**config.mk**
```make
export PLATFORM = ihp-sg13g2
export DESIGN_NAME = keypad_scanner
export DESIGN_NICKNAME = d
export VERILOG_FILES = /design/src/rtl/keypad_scanner.sv
export SDC_FILE = /design/constraint.sdc
export NUM_CORES = 1
export LEC_CHECK = 0
export BUFFER_PORTS_ARGS = -buffer_cell sg13g2_buf_2
export CAP_MARGIN = 40
export CELL_PAD_IN_SITES_DETAIL_PLACEMENT = 0
export CELL_PAD_IN_SITES_GLOBAL_PLACEMENT = 1
export CORE_MARGIN = 18
export CORE_UTILIZATION = 53
export CTS_CLUSTER_DIAMETER = 100
export CTS_CLUSTER_SIZE = 8
export DETAILED_ROUTE_END_ITERATION = 10
export PLACE_DENSITY_LB_ADDON = 0.1
export SLEW_MARGIN = 20
export SYNTH_ARGS = -nofsm -noshare
export SYNTH_HDL_FRONTEND = slang
export SYNTH_SLANG_ARGS = --single-unit
```
**constraint.sdc**
```tcl
create_clock -name Clk -period 2 [get_ports Clk]
set_input_delay 0.1 -clock Clk [delete_from_list [all_inputs] [get_ports Clk]]
set_output_delay 0.1 -clock Clk [all_outputs]
set_load 0.01 [all_outputs]
```
**src/rtl/keypad_scanner.sv**
```systemverilog
// keypad_scanner: 2x4 matrix keypad scanner with per-key debounce.
// Drives one active-low column at a time and debounces each key.
//
// Parameters:
//   SCAN_DIV  - Clk cycles each column is driven (>= 4)
//   DEB_CNT   - consecutive differing samples to flip a key (2..15)
//   REP_DELAY - frames before key 1 auto-repeats (AUTOREPEAT_EN only)
//   REP_RATE  - frames between repeats of key 1 (AUTOREPEAT_EN only)
//
// Ports:
//   Clk       - clock, rising edge
//   Clr       - asynchronous active-low reset
//   col_drive - active-low column strobes, exactly one bit low
//   row_in    - active-low row returns, asynchronous to Clk
//   key_level - debounced pressed state, index = col*4 + row
//   key_pulse - one-cycle press strobes
//
// Optional feature: define AUTOREPEAT_EN to enable key 1 auto-repeat.
module keypad_scanner #(
   parameter int SCAN_DIV = 1000,
   parameter int DEB_CNT  = 4
`ifdef AUTOREPEAT_EN
   ,
   parameter int REP_DELAY = 32,
   parameter int REP_RATE  = 8
`endif
) (
   input  logic       Clk,
   input  logic       Clr,
   output logic [1:0] col_drive,
   input  logic [3:0] row_in,
   output logic [7:0] key_level,
   output logic [7:0] key_pulse
);

   localparam int PW = $clog2(SCAN_DIV);
   localparam logic [PW-1:0] LP_PRE_LAST = PW'(SCAN_DIV - 1);
   localparam logic [3:0] LP_DEB_LAST = 4'(DEB_CNT - 1);

   logic [3:0]    r_sync1;
   logic [3:0]    r_sync2;
   logic [PW-1:0] r_pre;
   logic [1:0]    r_col_drive;
   logic [3:0]    r_deb [8];
   logic [7:0]    r_level;
   logic [7:0]    r_pulse;

   logic          w_tick;
   logic          w_col;
   logic [7:0]    w_en;
   logic [7:0]    w_samp;
   logic [7:0]    w_flip;
   logic [7:0]    w_rise;
   logic [7:0]    w_pulse_nxt;

   assign col_drive = r_col_drive;
   assign key_level = r_level;
   assign key_pulse = r_pulse;

   // Column 1 is being driven when col_drive == 2'b01.
   assign w_col  = r_col_drive[0];
   assign w_tick = (r_pre == LP_PRE_LAST);
   assign w_en   = !w_tick ? 8'h00 : (w_col ? 8'hF0 : 8'h0F);
   // Rows are active-low; both column halves see the same row lines.
   assign w_samp = ~{r_sync2, r_sync2};

   always_comb begin
      w_flip = '0;
      for (int k = 0; k < 8; k++) begin
         w_flip[k] = w_en[k]
                   && (w_samp[k] != r_level[k])
                   && (r_deb[k] == LP_DEB_LAST);
      end
   end

   assign w_rise = w_flip & w_samp;

   always_ff @(posedge Clk or negedge Clr) begin
      if (!Clr) begin
         r_sync1 <= 4'b1111;
         r_sync2 <= 4'b1111;
      end else begin
         r_sync1 <= row_in;
         r_sync2 <= r_sync1;
      end
   end

   always_ff @(posedge Clk or negedge Clr) begin
      if (!Clr) begin
         r_pre       <= '0;
         r_col_drive <= 2'b10;
      end else if (w_tick) begin
         r_pre       <= '0;
         r_col_drive <= ~r_col_drive;
      end else begin
         r_pre       <= r_pre + PW'(1);
      end
   end

   always_ff @(posedge Clk or negedge Clr) begin
      if (!Clr) begin
         for (int k = 0; k < 8; k++) begin
            r_deb[k] <= '0;
         end
         r_level <= '0;
         r_pulse <= '0;
      end else begin
         for (int k = 0; k < 8; k++) begin
            if (w_en[k]) begin
               if ((w_samp[k] == r_level[k]) || w_flip[k]) begin
                  r_deb[k] <= '0;
               end else begin
                  r_deb[k] <= r_deb[k] + 4'd1;
               end
            end
         end
         r_level <= r_level ^ w_flip;
         r_pulse <= w_pulse_nxt;
      end
   end

`ifdef AUTOREPEAT_EN
   localparam int RMAX = (REP_DELAY > REP_RATE) ? REP_DELAY : REP_RATE;
   localparam int RW = $clog2(RMAX + 1);
   localparam logic [RW-1:0] LP_REP_DELAY = RW'(REP_DELAY);
   localparam logic [RW-1:0] LP_REP_RATE  = RW'(REP_RATE);

   logic [RW-1:0] r_rep_cnt;
   logic          r_rep_arm;
   logic [RW-1:0] w_rep_inc;
   logic [RW-1:0] w_rep_tgt;
   logic          w_rep_step;
   logic          w_rep_fire;

   // A frame counts toward repeat only if key 1 stays held
   // through its own sample instant.
   assign w_rep_step = w_en[1] && r_level[1] && !w_flip[1];
   assign w_rep_inc  = r_rep_cnt + RW'(1);
   // First interval is the delay, later ones the rate.
   assign w_rep_tgt  = r_rep_arm ? LP_REP_RATE : LP_REP_DELAY;
   assign w_rep_fire = w_rep_step && (w_rep_inc == w_rep_tgt);

   assign w_pulse_nxt = w_rise | {6'b0, w_rep_fire, 1'b0};

   always_ff @(posedge Clk or negedge Clr) begin
      if (!Clr) begin
         r_rep_cnt <= '0;
         r_rep_arm <= 1'b0;
      end else if (!r_level[1] || w_flip[1]) begin
         r_rep_cnt <= '0;
         r_rep_arm <= 1'b0;
      end else if (w_rep_step) begin
         if (w_rep_fire) begin
            r_rep_cnt <= '0;
            r_rep_arm <= 1'b1;
         end else begin
            r_rep_cnt <= w_rep_inc;
         end
      end
   end
`else
   assign w_pulse_nxt = w_rise;
`endif

endmodule

```
==> reports/metrics.json <==
{
  "status": {"value": "complete, but fails checks"},
  "violations": {"value": "fanout limit"},
  "die_area": {"value": 0.02021, "unit": "mm^2"},
  "route.layer.metal2.wl": {"value": 5017, "unit": "um"},
  "num_rows": {"value": 27},
  "clkSinkCount": {"value": 68},
  "power.ir.vdd_worst": {"value": 5319, "unit": "uV"},
  "post_layout_nonfiller_instances": {"value": 394},
  "design_area": {"value": 0.006753, "unit": "mm^2"},
  "synth.yosys.warnings": {"value": 1},
  "clk_pin_slew": {"value": 0.03, "unit": "ns"},
  "metal4WireLength": {"value": 91, "unit": "um"},
  "vias_per_cell": {"value": 6.241},
  "worst_setup_startpoint": {"value": "r_pre[0]$_DFF_PN0_"},
  "drt_first_pass_iters": {"value": 4},
  "clock_tree_from_tritoncts": {"value": "done"},
  "grt_first_pass_wirelength": {"value": 15110, "unit": "um"},
  "die_height": {"value": 142.1, "unit": "um"},
  "remaining_drc_errors": {"value": 0},
  "pin_count": {"value": 24},
  "hold_ws": {"value": 0.02127, "unit": "ns"},
  "die_w": {"value": 142.1, "unit": "um"},
  "internal-power": {"value": 2.471, "unit": "mW"},
  "grt_start_max_net_pins": {"value": 17},
  "placement.cell_area": {"value": 0.006231, "unit": "mm^2"},
  "post_synthesis_cell_area": {"value": 0.005971, "unit": "mm^2"},
  "first_global_vias": {"value": 2562},
  "overflow": {"value": 0},
  "cp.required": {"value": 2.21, "unit": "ns"},
  "wl_metal3": {"value": 3741, "unit": "um"},
  "fillCellCount": {"value": 561},
  "arrival_time_of_data_at_the_critical_path_endpoint": {"value": 1.65, "unit": "ns"},
  "postSynthAreaPerCell": {"value": 18.32, "unit": "um^2"},
  "multi_input_gate_area": {"value": 0.002384, "unit": "mm^2"},
  "antenna_found_initial": {"value": 0},
  "mostFrequentLayoutCell": {"value": "dfrbpq_1"},
  "total_track_usage": {"value": 6.670, "unit": "%"},
  "totalNegativeSetupSlack": {"value": 0, "unit": "ns"},
  "cts_root_buffer": {"value": "buf_4"},
  "p_clk_share": {"value": 34.6, "unit": "%"},
  "drv_fanout": {"value": 1},
  "worst_path_largest_cell_delay": {"value": 0.30, "unit": "ns"},
  "p_leak": {"value": 285.7, "unit": "nW"},
  "timing_worst_slew_pin_value": {"value": 0.2822, "unit": "ns"},
  "synthesis.instances": {"value": 326},
  "routed-via-count": {"value": 2459},
  "timing.final.crit_period": {"value": 1.435, "unit": "ns"},
  "sw_frac_of_total": {"value": 14.40, "unit": "%"},
  "cts.repair_timing.setup_buffer_count": {"value": 0},
  "fin_worst_skew": {"value": 0.002091, "unit": "ns"},
  "worstPathCellList": {"value": "nand3_1 -> or4_1 -> buf_1 -> nor4_2 -> mux2_1"},
  "post_cts_resize_count": {"value": 0},
  "maxCapViolCount": {"value": 0},
  "drt-wirelength-per-cell": {"value": 22.46, "unit": "um"},
  "final_max_slew_viol_count": {"value": 0},
  "cp_max_delay_cell": {"value": "or4_1"},
  "timing.critical_path.from_type": {"value": "flip-flop"},
  "timing.final.crit_share": {"value": 71.75, "unit": "%"},
  "insertion_delay": {"value": 0.33, "unit": "ns"},
  "areaGrowthSynthToFinish": {"value": 13.10, "unit": "%"},
  "tap-cell-count": {"value": 0},
  "seqPwrFrac": {"value": 63.6, "unit": "%"},
  "critPathCaptureType": {"value": "flip-flop"},
  "drtAntennaViolNets": {"value": 0},
  "power_frac_comb": {"value": 1.8, "unit": "%"},
  "final_layout_size_suffix_gt1_share": {"value": 13.20, "unit": "%"},
  "timing_hold_violations_final": {"value": 0},
  "cp_max_fo": {"value": 8},
  "reg_to_reg_startpoint": {"value": "r_pre[0]$_DFF_PN0_"},
  "synth.distinct_cells": {"value": 31},
  "clock_tree.htree_level_count": {"value": 4},
  "switching_power": {"value": 0.4160, "unit": "mW"},
  "gp_routability_congestion": {"value": 0.4651},
  "numCtsBuffers": {"value": 17},
  "clock_tree.buffer_depth": {"value": 2},
  "rsz_0062_raised_after_global_routing": {"value": "no"},
  "syn-num-nets": {"value": 332},
  "finalSetupViolations": {"value": 0},
  "most_used_flip_flop_cell_after_synthesis": {"value": "dfrbpq_1"},
  "synth.yosys.seq_area_share": {"value": 55.79, "unit": "%"},
  "pwr_density_cell": {"value": 427.6, "unit": "mW/mm^2"},
  "worst_slew_margin_rel": {"value": 88.74, "unit": "%"},
  "detailedRoute.firstIterationViolations": {"value": 133},
  "maxClockFrequency": {"value": 696.9, "unit": "MHz"},
  "most_frequent_cells_in_the_layout": {"value": "68 x dfrbpq_1, 35 x inv_1, 35 x o21ai_1"},
  "num-nets-final": {"value": 390},
  "yosys_reg_bits": {"value": 68},
  "hpwl": {"value": 6412, "unit": "um"},
  "portBuffers": {"value": 23},
  "criticalPathCategory": {"value": "reg -> reg"},
  "storage_element_area": {"value": 0.003331, "unit": "mm^2"},
  "core": {"value": 0.01078, "unit": "mm^2"},
  "initial_utilization": {"value": 55.40, "unit": "%"},
  "totalWireLength": {"value": 8850, "unit": "um"},
  "finalPower": {"value": 2.888, "unit": "mW"},
  "placedCellCount": {"value": 361},
  "ctsHoldBuffers": {"value": 4},
  "antenna_cells": {"value": 0},
  "holdCritPathClass": {"value": "in -> async"}
}
[power groups by stage]
stage / logic [mW] / clock network [mW] / registers (mW)
2_1_floorplan: 0.0182 / 0 / 1.85
3_3_place_gp: 0.0461 / 0 / 1.86
3_5_place_dp: 0.0469 / 0 / 1.86
4_1_cts: 0.0519 / 1.02 / 1.84
5_1_grt: 0.0573 / 1.08 / 1.84
6_report: 0.0510 / 0.999 / 1.84
[per-stage QoR]
stage	utilization (%)	worst slack (ns)
2_1_floorplan	-	0.8858
3_3_place_gp	57.81	0.5910
3_5_place_dp	57.81	0.5715
4_1_cts	62.66	0.5560
5_1_grt	62.66	0.4448
6_report	62.66	0.5650
[per-layer routing]
metal | global-route usage, % | up-vias | part of all wire, %
Metal5 | 0 | - | 0
Metal4 | 0.06967 | 0 | 1.0
Metal3 | 9.894 | 26 | 42
Metal2 | 17.65 | 1114 | 57
Metal1 | - | 1319 | -
[cells by family after synthesis]
family                    after synthesis  share of synthesized area (%)
AOI/OAI and AO/OA                      43                          6.867
buffers and inverters                  35                          4.284
muxes                                  10                          3.039
and+or+nand+nor                       151                          25.40
xor gates and xnor gates               19                          4.619
DFF                                    68                          55.79
[final timing paths]
check	endpoint	slack [ns]	depth (start not counted)
max	key_level[3]$_DFF_PN0_	0.57	5
min	r_deb[3]$_DFFE_PN0P_	0.02	1
max reg2reg	key_level[3]$_DFF_PN0_	0.57	5
min reg2reg	r_sync2[2]$_DFF_PN1_	0.20	0
max in group asynchronous	r_deb[31]$_DFFE_PN0P_	1.44	3
min in group Clk	r_sync2[2]$_DFF_PN1_	0.20	0
[sequential cells by signal (all words and copies together), names as in the netlist]
| signal | flops |
|---|---|
| col_drive | 2 |
| key_level | 8 |
| r_pre | 10 |
| r_sync1 | 4 |
| r_deb | 32 |
| key_pulse | 8 |
| r_sync2 | 4 |
[Yosys cell counts, types with 2 or more instances]
| cell | instances | area share [%] |
|---|---|---|
| nand2b_1 | 10 | 1.5 |
| inv_1 | 23 | 2.1 |
| o21ai_1 | 35 | 5.3 |
| a21o_1 | 5 | 1.1 |
| dfrbpq_1 | 68 | 56 |
| nor2_1 | 10 | 1.2 |
| or2_1 | 4 | 0.61 |
| nand2_1 | 22 | 2.7 |
| nor3_1 | 13 | 2.0 |
| nor4_1 | 6 | 1.1 |
| buf_1 | 5 | 0.61 |
| or4_1 | 8 | 1.9 |
| xnor2_1 | 11 | 2.7 |
| nand4_1 | 12 | 2.2 |
| mux2_1 | 10 | 3.0 |
| buf_4 | 3 | 0.73 |
| xor2_1 | 8 | 1.9 |
| nor2b_1 | 9 | 1.4 |
| nor4_2 | 8 | 2.9 |
| and2_1 | 12 | 1.8 |
| a21oi_1 | 2 | 0.30 |
| buf_2 | 3 | 0.46 |
| or3_1 | 2 | 0.43 |
| nand3_1 | 30 | 4.6 |
[cell type report]
class	count	area share [%]
flip-flops and latches	68	49.33
multi-input cells	223	35.30
repair buffers	51	6.744
clock buffers	17	5.803
inverters	23	1.854
clock inverters	12	0.9672
[worst max-delay path, delay by kind of cell, from the launching register on]
| family | cells | cell delay (ns) |
|---|---|---|
| buffers and inverters | 1 | 0.20 |
| DFF | 1 | 0.24 |
| muxes | 1 | 0.19 |
| and+or+nand+nor | 3 | 0.70 |
Note: power is estimated with default switching activity, not from simulation.
